`config.mk`:
```
export PLATFORM = asap7
export DESIGN_NAME = fineps_step_sequencer
export DESIGN_NICKNAME = d
export VERILOG_FILES = /design/src/rtl/fineps_pkg.sv /design/src/rtl/fineps_psdone_watchdog.sv /design/src/rtl/fineps_step_sequencer.sv
export SDC_FILE = /design/constraint.sdc
export NUM_CORES = 1
export LEC_CHECK = 0
export BUFFER_PORTS_ARGS = -buffer_cell BUFx4_ASAP7_75t_R
export CAP_MARGIN = 20
export CORE_MARGIN = 1
export CORE_UTILIZATION = 62
export CORNER = TC
export CTS_CLUSTER_DIAMETER = 5
export DETAILED_ROUTE_END_ITERATION = 10
export PLACE_DENSITY = 0.83
export RECOVER_POWER = 50
export SYNTH_ARGS = -nofsm -noshare
export SYNTH_HDL_FRONTEND = slang
export SYNTH_SLANG_ARGS = --single-unit
```
`constraint.sdc`:
```
# times in ps, capacitances in fF
create_clock -name in_clk -period 910 [get_ports in_clk]
set_clock_uncertainty 15 [all_clocks]
set_input_delay 45.5 -clock in_clk [delete_from_list [all_inputs] [get_ports in_clk]]
set_output_delay 45.5 -clock in_clk [all_outputs]
set_load 10 [all_outputs]
```
`src/rtl/fineps_pkg.sv`:
```
// fineps_pkg
// Shared definitions for the fine phase-shift step sequencer:
//   - fineps_state_e           : sequencer FSM states
//   - FINEPS_STEPS_PER_VCO     : PS steps per VCO period
//   - fineps_steps_per_period  : steps per output period for a given VCO multiply
//   - fineps_shortest_path     : modular distance plus direction for absolute moves
package fineps_pkg;

   typedef enum logic [2:0] {
      ST_IDLE   = 3'd0,
      ST_CALC   = 3'd1,
      ST_ISSUE  = 3'd2,
      ST_WAIT   = 3'd3,
      ST_FINISH = 3'd4
   } fineps_state_e;

   localparam int FINEPS_STEPS_PER_VCO = 56;

   typedef struct packed {
      logic        inc;    // 1 = increment, 0 = decrement
      logic [31:0] count;  // number of steps to take
   } fineps_path_t;

   function automatic int fineps_steps_per_period(input int vco_mult);
      return FINEPS_STEPS_PER_VCO * vco_mult;
   endfunction

   // Shortest way round the phase circle from position to target.
   // Both inputs must already be in 0..period-1. Exactly half a period
   // resolves to increment.
   function automatic fineps_path_t fineps_shortest_path(
      input int unsigned target,
      input int unsigned position,
      input int unsigned period
   );
      int unsigned  d;
      fineps_path_t p;
      d = (target >= position) ? (target - position) : (target + period - position);
      if (d <= (period / 2)) begin
         p.inc   = 1'b1;
         p.count = d;
      end else begin
         p.inc   = 1'b0;
         p.count = period - d;
      end
      return p;
   endfunction

endpackage

```
`src/rtl/fineps_psdone_watchdog.sv`:
```
// fineps_psdone_watchdog
// Counts enabled cycles since the last clear and flags expiry on the
// TIMEOUT_CYCLES-th enabled cycle without a clear.
// Ports:
//   clk, rst_n : clock, asynchronous active-low reset
//   clr        : restart the count (one PS step just issued)
//   en         : count this cycle (waiting for PSDONE)
//   expired    : high while enabled on the final allowed wait cycle
module fineps_psdone_watchdog #(
   parameter int TIMEOUT_CYCLES = 64
) (
   input  logic clk,
   input  logic rst_n,
   input  logic clr,
   input  logic en,
   output logic expired
);

   localparam int            CW   = $clog2(TIMEOUT_CYCLES + 1);
   localparam logic [CW-1:0] LAST = CW'(TIMEOUT_CYCLES - 1);

   logic [CW-1:0] cnt;

   // Saturates at LAST so a stalled enable cannot wrap back to a safe value.
   always_ff @(posedge clk or negedge rst_n) begin
      if (!rst_n) begin
         cnt <= '0;
      end else if (clr) begin
         cnt <= '0;
      end else if (en && (cnt != LAST)) begin
         cnt <= cnt + CW'(1);
      end
   end

   assign expired = en && (cnt == LAST);

endmodule

```
`src/rtl/fineps_step_sequencer.sv`:
```
// fineps_step_sequencer
// Turns relative (signed step count) or absolute (target position) phase
// commands into paced MMCM PSEN pulses, one step outstanding at a time, and
// tracks the phase position modulo one output period.
// Ports:
//   in_clk, in_rst_n   : PS clock, asynchronous active-low reset
//   in_locked          : MMCM locked; low forces IDLE and position 0
//   in_cmd_valid/out_cmd_ready, in_cmd_abs, in_cmd_value : command channel
//   out_psen, out_psincdec, in_psdone : MMCM dynamic phase-shift port
//   out_position       : current phase, 0..STEPS_PER_PERIOD-1
//   out_busy, out_done : command in progress / one-cycle completion pulse
//   out_timeout        : sticky PSDONE watchdog flag, cleared on accept
//   out_state          : FSM state (fineps_state_e encoding) for observation
module fineps_step_sequencer
   import fineps_pkg::*;
#(
   parameter int STEP_WIDTH       = 12,
   parameter int STEPS_PER_PERIOD = fineps_steps_per_period(9),  // >= 4, even
   parameter int POS_WIDTH        = 9,   // 2**POS_WIDTH >= STEPS_PER_PERIOD
   parameter int TIMEOUT_CYCLES   = 64
) (
   input  logic                  in_clk,
   input  logic                  in_rst_n,
   input  logic                  in_locked,
   input  logic                  in_cmd_valid,
   output logic                  out_cmd_ready,
   input  logic                  in_cmd_abs,
   input  logic [STEP_WIDTH-1:0] in_cmd_value,
   output logic                  out_psen,
   output logic                  out_psincdec,
   input  logic                  in_psdone,
   output logic [POS_WIDTH-1:0]  out_position,
   output logic                  out_busy,
   output logic                  out_done,
   output logic                  out_timeout,
   output logic [2:0]            out_state
);

   // Count must hold both the largest relative magnitude 2**(STEP_WIDTH-1)
   // and the largest absolute move of half a period.
   localparam int                   CNT_W    = (STEP_WIDTH > POS_WIDTH) ? STEP_WIDTH : POS_WIDTH;
   localparam logic [POS_WIDTH-1:0] POS_LAST = POS_WIDTH'(STEPS_PER_PERIOD - 1);
   localparam logic [31:0]          SPP_U    = 32'(STEPS_PER_PERIOD);

   fineps_state_e         state, state_next;
   logic                  abs_q, abs_next;
   logic [STEP_WIDTH-1:0] value_q, value_next;
   logic                  dir_q, dir_next;
   logic [CNT_W-1:0]      count_q, count_next;
   logic [POS_WIDTH-1:0]  pos_q, pos_next;
   logic                  timeout_q, timeout_next;
   logic                  psen_q, done_q, busy_q, ready_q;

   logic                  wd_clr, wd_en, wd_expired;
   logic [STEP_WIDTH-1:0] rel_mag;
   logic [POS_WIDTH-1:0]  target;
   fineps_path_t          path;

   fineps_psdone_watchdog #(
      .TIMEOUT_CYCLES(TIMEOUT_CYCLES)
   ) u_watchdog (
      .clk    (in_clk),
      .rst_n  (in_rst_n),
      .clr    (wd_clr),
      .en     (wd_en),
      .expired(wd_expired)
   );

   // Step-count datapath for CALC, derived from the latched command.
   always_comb begin
      rel_mag = value_q[STEP_WIDTH-1] ? (-value_q) : value_q;
      if (32'(value_q) >= SPP_U) begin
         target = POS_LAST;
      end else begin
         target = POS_WIDTH'(value_q);
      end
      path = fineps_shortest_path(32'(target), 32'(pos_q), SPP_U);
   end

   // Command handshake: a command transfers on a rising edge where
   // in_cmd_valid and out_cmd_ready are both high; the command fields must
   // be stable while in_cmd_valid is high. out_cmd_ready is registered and
   // only high in IDLE with the MMCM locked, so at most one command is in
   // flight and none is taken while lock is being lost.
   always_comb begin
      state_next   = state;
      abs_next     = abs_q;
      value_next   = value_q;
      dir_next     = dir_q;
      count_next   = count_q;
      pos_next     = pos_q;
      timeout_next = timeout_q;
      wd_clr       = 1'b0;
      wd_en        = 1'b0;

      if (!in_locked) begin
         // A relocked MMCM comes back at its static phase.
         state_next = ST_IDLE;
         pos_next   = '0;
         count_next = '0;
      end else begin
         case (state)
            ST_IDLE: begin
               if (in_cmd_valid && ready_q) begin
                  abs_next     = in_cmd_abs;
                  value_next   = in_cmd_value;
                  timeout_next = 1'b0;
                  state_next   = ST_CALC;
               end
            end
            ST_CALC: begin
               if (abs_q) begin
                  dir_next   = path.inc;
                  count_next = CNT_W'(path.count);
               end else begin
                  dir_next   = ~value_q[STEP_WIDTH-1];
                  count_next = CNT_W'(rel_mag);
               end
               state_next = (count_next == '0) ? ST_FINISH : ST_ISSUE;
            end
            ST_ISSUE: begin
               wd_clr     = 1'b1;
               state_next = ST_WAIT;
            end
            ST_WAIT: begin
               wd_en = 1'b1;
               // PSDONE wins over expiry in the same cycle: the step did land.
               if (in_psdone) begin
                  if (dir_q) begin
                     pos_next = (pos_q == POS_LAST) ? '0 : (pos_q + POS_WIDTH'(1));
                  end else begin
                     pos_next = (pos_q == '0) ? POS_LAST : (pos_q - POS_WIDTH'(1));
                  end
                  count_next = count_q - CNT_W'(1);
                  state_next = (count_q == CNT_W'(1)) ? ST_FINISH : ST_ISSUE;
               end else if (wd_expired) begin
                  timeout_next = 1'b1;
                  count_next   = '0;
                  state_next   = ST_IDLE;
               end
            end
            ST_FINISH: begin
               state_next = ST_IDLE;
            end
            default: begin
               state_next = ST_IDLE;
            end
         endcase
      end
   end

   // Outputs are registered from the next state so they line up exactly
   // with the state they describe.
   always_ff @(posedge in_clk or negedge in_rst_n) begin
      if (!in_rst_n) begin
         state     <= ST_IDLE;
         abs_q     <= 1'b0;
         value_q   <= '0;
         dir_q     <= 1'b0;
         count_q   <= '0;
         pos_q     <= '0;
         timeout_q <= 1'b0;
         psen_q    <= 1'b0;
         done_q    <= 1'b0;
         busy_q    <= 1'b0;
         ready_q   <= 1'b0;
      end else begin
         state     <= state_next;
         abs_q     <= abs_next;
         value_q   <= value_next;
         dir_q     <= dir_next;
         count_q   <= count_next;
         pos_q     <= pos_next;
         timeout_q <= timeout_next;
         psen_q    <= (state_next == ST_ISSUE);
         done_q    <= (state_next == ST_FINISH);
         busy_q    <= (state_next != ST_IDLE);
         ready_q   <= (state_next == ST_IDLE) && in_locked;
      end
   end

   assign out_cmd_ready = ready_q;
   assign out_psen      = psen_q;
   assign out_psincdec  = dir_q;
   assign out_position  = pos_q;
   assign out_busy      = busy_q;
   assign out_done      = done_q;
   assign out_timeout   = timeout_q;
   assign out_state     = state;

endmodule

```
# Word level (Yosys, flattened, before mapping)
# Index checks and enable logic that the tools add are counted.
word_totals:
  regBits: 50
  word_cells: 92
op_classes:
  n_addsub: 9
  magnitude_cmp: 3
  n_eq_ne: 16
  n_mux: 35
  n_bitwise: 1
  n_reduce_logical: 16
ops:
  columns: ["cell", "count"]
  rows:
  - ["2-to-1 mux 12 bit", 7]
  - ["2-to-1 mux 9 bit", 7]
  - ["2-to-1 mux 33 bit", 1]
  - ["<= comparator 32 x 8 -> 1 bit (second input constant)", 1]
  - ["2-to-1 mux 32 bit", 1]
  - ["subtractor 9 x 32 -> 32 bit (first input constant)", 1]
  - ["case mux 12 bit (2 select lines)", 1]
  - ["2-to-1 mux 3 bit", 6]
  - ["2-to-1 mux 7 bit", 2]
  - ["== test 12 x 1 -> 1 bit (second input constant)", 1]
  - [">= comparator 12 x 9 -> 1 bit (second input constant)", 1]
  - ["logical NOT 12 bit", 1]
  - ["negation 12 bit", 1]
  - ["case mux 3 bit (4 select lines)", 1]
  - ["subtractor 12 x 1 -> 12 bit (second input constant)", 1]
  - ["subtractor 10 x 9 -> 11 bit", 1]
  - ["adder 9 x 9 -> 10 bit (second input constant)", 1]
  - ["subtractor 9 x 9 -> 10 bit", 1]
  - ["adder 9 x 1 -> 9 bit (second input constant)", 1]
  - ["== test 3 x 2 -> 1 bit (second input constant)", 3]
  - ["== test 9 bit (second input constant)", 1]
  - [">= comparator 9 bit", 1]
  - ["logical NOT 9 bit", 1]
  - ["subtractor 9 x 1 -> 9 bit (second input constant)", 1]
  - ["19 further kinds", 36]

# Depth between registers and ports, before layout
# Gate-level depths: netlist of run 1.
depth:
  ltp_word: 16
  ltp_mapped: 21
  ltp_nobuf: 19

# By module
# From an unflattened synthesis of run 1, not the netlist that was laid out.
hier_totals:
  cells_unflattened: 605
  area_unflattened_um2: 76.472
by_module_without_submodules:
  columns: ["module", "instances", "cells_per_inst", "area_each_um2", "seq_area_each_um2"]
  rows:
  - ["fineps_step_sequencer", 1, 569, 70.888, 15.921]
  - ["fineps_psdone_watchdog", 1, 36, 5.584, 2.654]

# Worst setup path before layout of run 1
# No wires, ideal clock.
synth_timing:
  path_kind: "reg-to-reg"
  from: "reg pos_q[0] (netlist: out_position[0])"
  to: "reg psen_q (netlist: out_psen)"
  setup_time_ps: 7.6
  t_arrival_ps: 646.1
  path_slack_ps: 241.3
  path_stages_with_launch: 19
  period_less_slack_ps: 668.7
  cell_sequence: "DFFASRHQNx1 -> BUFx2 -> INVx1 -> AND3x1 -> FAx1 -> AND2x2 -> OA211x2 -> AO21x1 -> AO21x2 -> AOI211x1 -> BUFx6f -> OA31x2 -> AOI22x1 -> OR4x1 -> OA211x2 -> OR3x1 -> OR4x1 -> AO211x2 -> AND2x4"
synth_between:
  elab_chain_len: 12
  word_cells_on_any_way: 15
  classes_between: "3 x add/sub; 2 x order compare; 1 x eq/ne; 8 x mux; 1 x reduce/logical"
synth_rtl:
  columns: ["element", "line_no", "source"]
  rows:
  - ["start, declared", "fineps_step_sequencer.sv:50", "logic [POS_WIDTH-1:0] pos_q, pos_next;"]
  - ["start signal, assigned", "fineps_step_sequencer.sv:173", "pos_q <= pos_next;"]
  - ["subtractor 10 x 9 -> 11 bit (tied with other cells)", "fineps_pkg.sv:38", "d = (target >= position) ? (target - position) : (target + period - position);"]
  - ["2-to-1 mux 32 bit *", "fineps_pkg.sv:38", null]
  - ["subtractor 9 x 32 -> 32 bit or <= comparator 32 x 8 -> 1 bit (tied branches)", "fineps_pkg.sv:44, fineps_pkg.sv:39", null]
  - ["2-to-1 mux 33 bit *", "fineps_pkg.sv:39", "if (d <= (period / 2)) begin"]
  - ["2-to-1 mux 12 bit *", "fineps_step_sequencer.sv:112", "if (abs_q) begin"]
  - ["2-to-1 mux 12 bit *", "fineps_step_sequencer.sv:102", "case (state)"]
  - ["2-to-1 mux 12 bit *", "fineps_step_sequencer.sv:96", "if (!in_locked) begin"]
  - ["logical NOT 12 bit *", "fineps_step_sequencer.sv:119", "state_next = (count_next == '0) ? ST_FINISH : ST_ISSUE;"]
  - ["2-to-1 mux 3 bit *", "fineps_step_sequencer.sv:119", null]
  - ["case mux 3 bit (4 select lines) *", "fineps_step_sequencer.sv:102", null]
  - ["2-to-1 mux 3 bit *", "fineps_step_sequencer.sv:96", null]
  - ["net state_next[1]", "fineps_step_sequencer.sv:45", "fineps_state_e state, state_next;"]
  - ["== test 3 x 2 -> 1 bit *", "fineps_step_sequencer.sv:175", "psen_q <= (state_next == ST_ISSUE);"]
  - ["end signal, assigned", "fineps_step_sequencer.sv:175", null]
  - ["end, declared", "fineps_step_sequencer.sv:52", "logic psen_q, done_q, busy_q, ready_q;"]
# The timed path passes the listed nets; every way through them passes the cells marked *. The select of a mux whose other input is x is not followed.
# A chain may end at the register's enable or synchronous reset.

# Final worst setup path of run 1
layout_timing:
  from: "reg value_q[11]"
  to: "reg psen_q (netlist: out_psen)"
layout_between:
  elab_chain_len: 15
  word_cells_on_any_way: 20
  classes_between: "5 x add/sub; 3 x order compare; 1 x eq/ne; 10 x mux; 1 x reduce/logical"
layout_rtl:
  columns: ["element", "line_no", "source"]
  rows:
  - ["start, declared", "fineps_step_sequencer.sv:47", "logic [STEP_WIDTH-1:0] value_q, value_next;"]
  - ["start signal, assigned", "fineps_step_sequencer.sv:170", "value_q <= value_next;"]
  - [">= comparator 12 x 9 -> 1 bit", "fineps_step_sequencer.sv:72", "if (32'(value_q) >= SPP_U) begin"]
  - ["2-to-1 mux 9 bit", "fineps_step_sequencer.sv:72", null]
  - ["adder 9 x 9 -> 10 bit", "fineps_pkg.sv:38", null]
  - ["subtractor 10 x 9 -> 11 bit", "fineps_pkg.sv:38", null]
  - ["2-to-1 mux 32 bit", "fineps_pkg.sv:38", null]
  - ["subtractor 9 x 32 -> 32 bit or <= comparator 32 x 8 -> 1 bit (tied branches)", "fineps_pkg.sv:44, fineps_pkg.sv:39", null]
  - ["2-to-1 mux 33 bit", "fineps_pkg.sv:39", null]
  - ["2-to-1 mux 12 bit *", "fineps_step_sequencer.sv:112", null]
  - ["2-to-1 mux 12 bit *", "fineps_step_sequencer.sv:102", null]
  - ["2-to-1 mux 12 bit *", "fineps_step_sequencer.sv:96", null]
  - ["logical NOT 12 bit *", "fineps_step_sequencer.sv:119", null]
  - ["2-to-1 mux 3 bit *", "fineps_step_sequencer.sv:119", null]
  - ["case mux 3 bit (4 select lines) *", "fineps_step_sequencer.sv:102", null]
  - ["2-to-1 mux 3 bit *", "fineps_step_sequencer.sv:96", null]
  - ["net state_next[1]", "fineps_step_sequencer.sv:45", null]
  - ["== test 3 x 2 -> 1 bit *", "fineps_step_sequencer.sv:175", null]
# Marks and branches as above.

==> results.md, run 1 <==
* Outcome: complete, no violations
* Die Height at 12.7 um
* Hold Buf Count CTS at 6
* Critical path's top delay family: compound AO/OA/AOI/OAI gates
* Worst hold start: in_locked
* WL final at approximately 1500 um
* HPWL after DPL at 1230 um
* Worst Setup End Kind: flop
* Max_cap viols at 0
* Slew Viols, Final at 0
* Kind of critical path: flop to flop
* CTS Sinks at just under 50
* Relative slew slack at 0.265
* Syn Inst Count at between 500 and 600
* GRT Total Usage at 0.116
* CP startpoint kind: flop
* Fmax at roughly 1300 MHz
* Slew @ Worst Pin at around 240 ps
* Hold path endpoint: out_cmd_ready$_DFF_PN0_
* Vias in the first global route at 5078
* Number of CTS-inserted buffers at 5
* CTS tree: built
* Root buf cell: BUFx4
* Unique cell type count in the Yosys netlist at 44
* Vias per std cell at a little over 8
* Vias at about 5700
* Post-route DRC at 0
* WL M4 at about 220 um
* Max clock buf depth at 2
* Yosys reg bits at between 40 and 50
* RePlAce Congestion at about 0.6
* Cell Pwr Density at 6630 mW/mm2
* Tcrit/Tclk final at 0.843
* Worst-path cell chain: BUFx3 > AND3x1 > OA21x2 > AND3x1 > FAx1 > AND2x2 > OA211x2 > AO21x1 > AO21x2 > AOI211x1 > OA21x2 > AO22x1 > AND4x1 > AO21x1 > AO211x2 > OR4x1 > AO211x2 > AND2x4
* Buf+Inv Stages, Crit Path at 1
* Sequential fraction of the synthesis area at 0.260
* DR pass1 iterations at 4
* Worst vdd ir at around 0.0034 V
* Critical R2R Capture: out_psen$_DFF_PN0_
* Slowest CP cell: AOI211x1
* CP Data Arrival Time at 798 ps
* Die width at roughly 13 um
* Min-Delay Path Class: primary input to flop
* Port Buf Inserts at 35
* Core ar. at between 100 and 150 um2
* Mapped Avg Cell Area at approximately 0.13 um2
* Area Growth Syn to Fin at 9.30%
* Largest net degree at the start of global routing at 50
* WP data required at 941 ps
* Hold Slack at between 9 and 10 ps
* Share of cells above drive strength 1 at 0.317
* Reg2Reg Depth at 18
* Final design utilization at 0.693
* CTS clk-pin slew, worst paths at around 31 ps
* Net count, final at around 650
* R2R Setup Slk at between 100 and 150 ps
* # setup viols final at 0
* 1st-iter DRT viols at 182
* Hold Fails Final Rpt at 0
* WL M2 at between 500 and 600 um
* Top Ports at 36
* First-pass GRT wire length at 2480 um
* Die ar. at 162 um2
* Final antenna-violating net count at 0
* Wire per inst at between 2 and 2.5 um
* Antenna cell count at 0
* R2r startpoint: value_q[11]$_DFFE_PN0P_
* RSZ-0062 raised after global routing: false
* Fin crit period at approximately 770 ps
* CP peak stage delay at between 60 and 70 ps
* M3 routed WL at ~800 um
* Row Count at 39
* Static leakage at between 0.06 and 0.07 uW
* Async SR Flop Fraction at 1.00
* Main synth FF type: DFFASRHQNx1
* Min-Delay Path Depth at 2
* Cts repair resizes at 0
* Overall Power at ~520 uW
* TNS Setup at 0 ps
* Mapped Area at roughly 71 um2
* Initial Utilization at 0.634
* Grt ovf at 0
* Setup repair bufs after CTS at 0
* Htree depth at 2
* Crit-path max FO at 25
* Clk Latency, worst-skew pair at 61 ps
* Synthesis warning total at 1
[metal layers]
layer | up-vias | global-route usage | part of all wire
M7 | - | 0 | 0
M6 | 0 | 0 | 0
M5 | 0 | 0.0240 | 0.025
M4 | 44 | 0.0251 | 0.14
M3 | 513 | 0.239 | 0.50
M2 | 3072 | 0.279 | 0.33
M1 | 2110 | - | -
[worst max-delay path by stage]
stage	from	endpoint	slack (ps)	cells past startpoint
after floorplan	out_position[0]$_DFFE_PN0P_	out_psen$_DFF_PN0_	241	18
after global placement	value_q[11]$_DFFE_PN0P_	out_psen$_DFF_PN0_	171	18
after detailed placement	value_q[11]$_DFFE_PN0P_	out_psen$_DFF_PN0_	155	18
after CTS	value_q[11]$_DFFE_PN0P_	out_psen$_DFF_PN0_	150	18
after global routing	value_q[11]$_DFFE_PN0P_	out_psen$_DFF_PN0_	124	18
final	value_q[11]$_DFFE_PN0P_	out_psen$_DFF_PN0_	142	18
[area by class of cell]
type	count	area (um2)
clock buffer	6	0.714
multi-input combinational	434	48.0
timing repair buffer	44	3.98
fill	602	34.6
inverter	47	2.07
sequential	49	18.6
clock inverter	2	0.204
tap	78	2.27
tie	49	2.14
[report_power, final]
group          switching (uW)  internal [uW]
clock                    22.3           16.0
combinational             185            182
sequential               38.3           73.5
total                     245            272
[synthesized netlist by cell type, types with 22 or more instances]
cell type | count | area, um2
DFFASRHQNx1 | 49 | 18.6
INVx1 | 46 | 2.01
AO21x1 | 44 | 3.85
AND3x1 | 38 | 3.32
NAND2x1 | 36 | 3.15
AND2x2 | 34 | 2.97
XNOR2x2 | 32 | 5.13
BUFx2 | 29 | 2.11
NOR2x1 | 26 | 2.27
OR3x1 | 25 | 2.19
OA21x2 | 22 | 2.25
OAI21x1 | 22 | 2.57
[stage by stage]
step	instance area, um2	setup WS, ps	instances
2_1_floorplan	73.5	241	612
3_3_place_gp	76.7	171	693
3_5_place_dp	76.7	155	693
4_1_cts	78.1	150	707
5_1_grt	78.0	124	709
6_report	78.0	142	709
[worst reg2reg max path: cells and delay by family, from the launching register on]
family                     cells  stage delay, ps
AOI/OAI and AO/OA             10             389
adders and majority gates      1              32
buffers and inverters          1              46
DFF                            1              60
and+or+nand+nor                6             213
[cell families after synthesis]
logic type | synth area share
flip-flops | 0.260
AND/OR/NAND/NOR | 0.273
buffers and inverters | 0.0660
adder cells (fa/ha/maj) | 0.0104
XOR/XNOR | 0.0858
other | 0.000613
AO/OA/AOI/OAI | 0.304
[registers in the layout (all words and copies together), names as in the netlist]
register / cells
out_timeout: 1
out_state: 2
out_position: 9
out_psincdec: 1
out_busy: 1
out_cmd_ready: 1
u_watchdog.cnt: 7
abs_q: 1
out_done: 1
out_psen: 1
count_q: 12
value_q: 12
[layout by cell type (no fill, tap or decap), types with 16 or more instances in the layout]
master,count
AND4x1,16
AND2x2,34
OA211x2,21
TIEHIx1,49
AND3x1,38
OAI21x1,22
XNOR2x2,32
OR3x1,25
NOR2x1,26
INVx1,46
AO32x1,20
DFFASRHQNx1,49
BUFx4,31
AO21x1,44
NAND2x1,36
BUFx2,17
OA21x2,22
Power figures use the tool's default switching activity.
==> run 2, diff against run 1 <==
--- a/config.mk
+++ b/config.mk
@@ -5,6 +5,7 @@
 export SDC_FILE = /design/constraint.sdc
 export NUM_CORES = 1
 export LEC_CHECK = 0
+export ABC_AREA = 1
 export BUFFER_PORTS_ARGS = -buffer_cell BUFx4_ASAP7_75t_R
 export CAP_MARGIN = 20
 export CORE_MARGIN = 1
==> constraint.sdc (replaced) <==
# times in ps, capacitances in fF
create_clock -name in_clk -period 790 [get_ports in_clk]
set_clock_uncertainty 15 [all_clocks]
set_input_delay 39.5 -clock in_clk [delete_from_list [all_inputs] [get_ports in_clk]]
set_output_delay 39.5 -clock in_clk [all_outputs]
set_load 10 [all_outputs]
==> results.md, run 2 <==
* Outcome: complete, no violations
* Hold Buf Count CTS at 17 (+11)
* Overall Power at 736 uW (+42%)
* RePlAce Congestion at 0.615 (+4.5%)
* Leading cell type in the layout, fill and taps excluded: INVx1
* Worst Setup End Kind: flop
* Htree depth at 2 (unchanged)
* Placed cells at 771 (+11%)
* Worst vdd ir at 0.00464 V (+37%)
* Hold Fails Final Rpt at 0 (unchanged)
* Global routing usage on M4 at 0.0202 (-0.00491)
* Post-synth top area share at 0.245 (-0.0158)
* Area Growth Syn to Fin at 10.8%
* Slew Viols, Final at 0 (unchanged)
* Top Ports at 36 (unchanged)
* Commonest cells in the netlist: INVx1, NOR2x1, NAND2x1, DFFASRHQNx1, OAI21x1
* Share of cells above drive strength 1 at 0.223 (-0.0935)
* Port Buf Inserts at 35 (unchanged)
* Row Count at 40 (+2.6%)
* Clk Latency, worst-skew pair at 60 ps (about the same)
* Vias at 5678 (-1.1%)
* Die Height at 13.1 um (+2.7%)
* Final cell count without fillers at 796 (+12%)
* Slew @ Worst Pin at 245 ps (+9.55 ps)
* Sequential fraction of the synthesis area at 0.245 (-0.0158)
* Tcrit/Tclk final at 0.930 (+0.0863)
* RSZ-0062 raised after global routing: false
* CP startpoint kind: flop
* Main synth FF type: DFFASRHQNx1
* Cell Pwr Density at 8740 mW/mm2 (+32%)
* Crit-path max FO at 13 (-48%)
* TNS Setup at 0 ps (unchanged)
* Post-Layout Inst Area at 84.2 um2 (+7.9%)
* WL final at 1500 um (-2.8%)
* 1st-iter DRT viols at 102 (-44%)
* Area after DPL at 82.2 um2 (+7.2%)
* M3 usage at 0.250 (+0.0114)
* Commonest non-fill, non-tap cells in the layout: INVx1, NOR2x1, NAND2x1, DFFASRHQNx1, TIEHIx1
* Largest net degree at the start of global routing at 44 (-12%)
* Max clock buf depth at 2 (unchanged)
* Min-Delay Path Class: primary input to flop
* Die ar. at 171 um2 (+5.4%)
* Final antenna-violating net count at 0 (unchanged)
* Setup repair bufs after CTS at 0 (unchanged)
* Net count, final at 736 (+13%)
* Async SR Flop Fraction at 1.00 (unchanged)
* # setup viols final at 0 (unchanged)
* Fmax at 1360 MHz (+4.5%)
* Core ar. at 119 um2 (+5.7%)
* Top post-synthesis cells by area: DFFASRHQNx1, NOR2x1, NAND2x1
* Unique cell type count in the Yosys netlist at 38 (-14%)
* Synthesis warning total at 1 (unchanged)
* Max_cap viols at 0 (unchanged)
* Die width at 13.1 um (+2.7%)
* Antenna cell count at 0 (unchanged)
* Yosys reg bits at 49 (unchanged)
* GRT Max-Usage Layer: M2
* Vias per std cell at 7.13 (-12%)
* Static leakage at 0.0623 uW (+0.54%)
* Most numerous cell in the Yosys netlist: INVx1
* Post-route DRC at 0 (unchanged)
* Fin crit period at 734 ps (-33.1 ps)
* Mapped Avg Cell Area at 0.121 um2 (-4.2%)
* Kind of critical path: flop to flop
* GRT Total Usage at 0.114 (-0.00249)
* Area leader, netlist: DFFASRHQNx1
* Root buf cell: BUFx4
* CP Data Arrival Time at 762 ps (-37 ps)
* DR pass1 iterations at 4 (unchanged)
* Initial Utilization at 0.638 (+0.00470)
* Number of CTS-inserted buffers at 5 (unchanged)
* Vias in the first global route at 5384 (+6.0%)
* Final design utilization at 0.708 (+0.0149)
* Syn Inst Count at 627 (+11%)
* HPWL after DPL at 1210 um (-1.0%)
* CTS clk-pin slew, worst paths at 30 ps (about the same)
* Wire per inst at 1.89 um (-13%)
* Mapped Area at 76.0 um2 (+6.5%)
* Grt ovf at 0 (unchanged)
* Cts repair resizes at 0 (unchanged)
* CTS tree: built
* First-pass GRT wire length at 2520 um (+1.5%)
* CTS Sinks at 49 (unchanged)
* Global routing usage on M2 at 0.260 (-0.0193)
* WP data required at 817 ps (-124 ps)
* Relative slew slack at 0.235 (-0.0299)
==> run 2: cell count changes after synthesis, sizes merged, moves of 21 or more <==
cell / previous run / this run
INV: 47 / 96
NOR2: 26 / 77
AOI21: 14 / 35
NAND2: 36 / 76
XOR2: 4 / 33
XNOR2: 34 / 7
OAI21: 22 / 46
==> run 2: kinds of logic (layout without fill, tap and decap cells) <==
group,after synthesis,after routing,share of synthesized area
xor gates and xnor gates,40,40,0.0845
adders and majority gates,3,3,0.00806
other,1,49,0.000576
and+or+nand+nor,241,241,0.319
buffers and inverters,121,162,0.0862
AOI/OAI and AO/OA,172,172,0.257
DFF,49,49,0.245
==> run 2: critical path, stage by stage (launching register included) <==
cell and delay [ps]:
DFFASRHQNx1 95, NOR2x2 22, INVx1 14, OAI21x1 68, OAI21x1 56, INVx3 25, NOR2x1 21, NAND2x1 18
OAI21x1 16, NAND2x1 13, AO21x1 25, FAx1 50, NOR2x1 25, INVx1 14, NAND2x1 21, NOR2x1 15
AOI21x1 42, NOR2x1 23, OAI21x1 21, NAND2x2 16, NOR2x2 14, NAND2x2 11, INVx2 9, NAND2x1 10
OAI21x1 23, NAND2x2 18, NAND2x2 12
==> run 2: area by class of cell <==
type	instances	area, um2
repair buffers	58	5.04
inverters	96	4.30
multi-input cells	456	50.8
well taps	80	2.33
clock buffers	7	0.889
tie cells	49	2.14
flip-flops and latches	49	18.6
clock inverters	1	0.102
fillers	619	34.8
==> run 2: metrics by stage <==
stage	hold slack [ps]	worst slack (ps)
final	3.44	55.6
after global placement	43.7	76.8
after detailed placement	44.7	61.3
after floorplan	3.34	99.5
after global routing	3.53	20.9
after CTS	3.75	57.5
==> run 2: metal layers <==
layer  vias to the layer above  wire length [um]
M1                        2189                 -
M2                        3092               517
M3                         355               809
M4                          42               146
M5                           0                29
M6                           0                 0
M7                           -                 0
==> run 2: path summary, 6_finish.rpt <==
check	from	depth (start not counted)	end	slack (ps)
max	value_q[5]$_DFFE_PN0P_	26	out_busy$_DFF_PN0_	56
max reg2reg	value_q[5]$_DFFE_PN0P_	26	out_busy$_DFF_PN0_	56
min in group asynchronous	in_rst_n	3	out_position[8]$_DFFE_PN0P_	28
min	in_psdone	3	out_timeout$_DFFE_PN0P_	3
min reg2reg	out_timeout$_DFFE_PN0P_	1	out_timeout$_DFFE_PN0P_	44
max in group asynchronous	in_rst_n	4	out_position[0]$_DFFE_PN0P_	644
==> run 2: power by group <==
group	total, uW	internal [uW]	switching (uW)
clock	46.1	21.8	24.3
sequential	129	91.6	37.0
combinational	561	233	328
total	736	346	389
==> run 3, diff against run 2 <==
--- a/config.mk
+++ b/config.mk
@@ -13,6 +13,7 @@
 export CORNER = TC
 export CTS_CLUSTER_DIAMETER = 5
 export DETAILED_ROUTE_END_ITERATION = 10
+export MAX_ROUTING_LAYER = M5
 export PLACE_DENSITY = 0.83
 export RECOVER_POWER = 50
 export SYNTH_ARGS = -nofsm -noshare
==> results.md, run 3 (same netlist as run 2, synthesis figures left out) <==
* Crit-path max FO at 13 (unchanged)
* Register Area at 18.6 um2 (unchanged)
* Htree depth at 2 (unchanged)
* Slew Viols, Final at 0 (unchanged)
* Clock network power share at 0.060 (-0.003)
* Grt ovf at 0 (unchanged)
* Max clock buf depth at 2 (unchanged)
* Die Height at 13.1 um (unchanged)
* Initial Utilization at 0.638 (unchanged)
* Cts repair resizes at 0 (unchanged)
* Area of the multi-input gates at 50.8 um2 (unchanged)
* Fin crit period at 740 ps (+5.48 ps)
* WP data required at 819 ps (about the same)
* CTS clk-pin slew, worst paths at 32 ps (+2 ps)
* CP Data Arrival Time at 768 ps (+7 ps)
* Final cell count without fillers at 796 (unchanged)
* Min-Delay Path Class: primary input to flop
* Die ar. at 171 um2 (unchanged)
* RePlAce Congestion at 0.675 (+9.7%)
* Final antenna-violating net count at 0 (unchanged)
* Die width at 13.1 um (unchanged)
* Setup repair bufs after CTS at 0 (unchanged)
* Worst vdd ir at 0.00406 V (-13%)
* Static leakage at 0.0621 uW (-0.24%)
* GRT Total Usage at 0.148 (+0.0345)
* Worst Setup End Kind: flop
* Dpl ws at 59.2 ps (-2.07 ps)
* Leading cell type in the layout, fill and taps excluded: INVx1
* Core ar. at 119 um2 (unchanged)
* Largest net degree at the start of global routing at 42 (-4.5%)
* DR pass1 iterations at 4 (unchanged)
* Placed cells at 771 (unchanged)
* CP startpoint kind: flop
* Vias at 5710 (+0.56%)
* Wire per inst at 1.91 um (+1.0%)
* CP peak stage delay at 95 ps (about the same)
* Fill count at 610 (-1.5%)
* Relative slew slack at 0.248 (+0.0121)
* 1st-iter DRT viols at 131 (+28%)
* CTS Sinks at 49 (unchanged)
* First-pass GRT wire length at 2520 um (+0.24%)
* Port Buf Inserts at 35 (unchanged)
* NetSw at 390 uW (+0.21%)
* Root buf cell: BUFx4
* Commonest non-fill, non-tap cells in the layout: INVx1, NOR2x1, NAND2x1, DFFASRHQNx1, TIEHIx1
* Switching portion of total power at 0.532 (+0.00311)
* Net count, final at 736 (unchanged)
* Slowest CP cell: DFFASRHQNx1
* Overall Power at 733 uW (-0.37%)
* WL final at 1520 um (+1.0%)
* Clk Latency, worst-skew pair at 61 ps (about the same)
* Combinational group share of total power at 0.765 (+0.002)
* Post-route DRC at 0 (unchanged)
* Hold Fails Final Rpt at 0 (unchanged)
* # setup viols final at 0 (unchanged)
* RSZ-0062 raised after global routing: false
* Share of cells above drive strength 1 at 0.223 (unchanged)
* Top Ports at 36 (unchanged)
* Cell Pwr Density at 8700 mW/mm2 (-0.51%)
* Hold Slack at 2.90 ps (-0.541 ps)
* Slew @ Worst Pin at 241 ps (-3.86 ps)
* Antenna cell count at 0 (unchanged)
* Max_cap viols at 0 (unchanged)
* Vias in the first global route at 5399 (+0.28%)
* Seq pwr share at 0.175 (about the same)
* Number of CTS-inserted buffers at 5 (unchanged)
* Tcrit/Tclk final at 0.937 (+0.00693)
* Kind of critical path: flop to flop
* Area Growth Syn to Fin at 11.0%
* Fmax at 1350 MHz (-0.74%)
* Final WS setup at 50.1 ps (-5.48 ps)
* Outcome: complete, no violations
* Cell Int Power at 343 uW (-1.0%)
* CTS tree: built
* TNS Setup at 0 ps (unchanged)
* Vias per std cell at 7.17 (+0.56%)
* HPWL after DPL at 1230 um (+1.1%)
* Hold Buf Count CTS at 17 (unchanged)
* Row Count at 40 (unchanged)
==> run 3: cell types whose count changed in the layout (fill, tap and decap cells not counted) <==
cell,before,now
INVx5,1,0
BUFx8,1,0
INVx3,1,2
CKINVDCx5p33,0,1
==> run 3: final timing paths <==
kind	startpoint	to	slack, ps	depth (start not counted)
max	value_q[5]$_DFFE_PN0P_	out_busy$_DFF_PN0_	50	26
min	in_psdone	out_timeout$_DFFE_PN0P_	3	3
max reg2reg	value_q[5]$_DFFE_PN0P_	out_busy$_DFF_PN0_	50	26
min reg2reg	out_timeout$_DFFE_PN0P_	out_timeout$_DFFE_PN0P_	45	1
max in group asynchronous	in_rst_n	out_position[0]$_DFFE_PN0P_	644	4
min in group asynchronous	in_rst_n	out_position[2]$_DFFE_PN0P_	26	3
==> run 3: final cells by class <==
cell class              count  share of cell area
well taps                  80              0.0277
flip-flops and latches     49               0.220
repair buffers             58              0.0598
tie cells                  49              0.0254
multi-input cells         456               0.603
clock buffers               6             0.00847
inverters                  96              0.0510
clock inverters             2             0.00467
==> run 3: worst max-delay path: cells and delay by family, from the launching register on <==
kind | cells | cell delay, ps
AND/OR/NAND/NOR | 14 | 243
adder cells (fa/ha/maj) | 1 | 51
AO/OA/AOI/OAI | 7 | 250
flip-flops | 1 | 95
buffers and inverters | 4 | 62
==> run 3: power groups by stage <==
stage	logic (uW)	registers (uW)	clock network [uW]
final	561	128	43.7
after global placement	550	129	0
after global routing	585	130	45.7
after detailed placement	557	130	0
after floorplan	523	113	0
after CTS	560	128	43.8
==> run 3: routing by layer <==
layer  part of all wire  wire length [um]  track usage  vias to the layer above
M6                    0                 0            -                        0
M2                 0.35               537        0.262                     3155
M4                0.088               133       0.0188                       27
M7                    0                 0            -                        -
M3                 0.54               825        0.250                      339
M5                0.014                22       0.0184                        0
M1                    -                 -            -                     2189
==> run 3: through the flow <==
stage                     area [um2]   util
after floorplan                 78.1      -
after global placement          82.2  0.691
after detailed placement        82.2  0.691
after CTS                       84.6  0.711
after global routing            84.3  0.709
final                           84.3  0.709
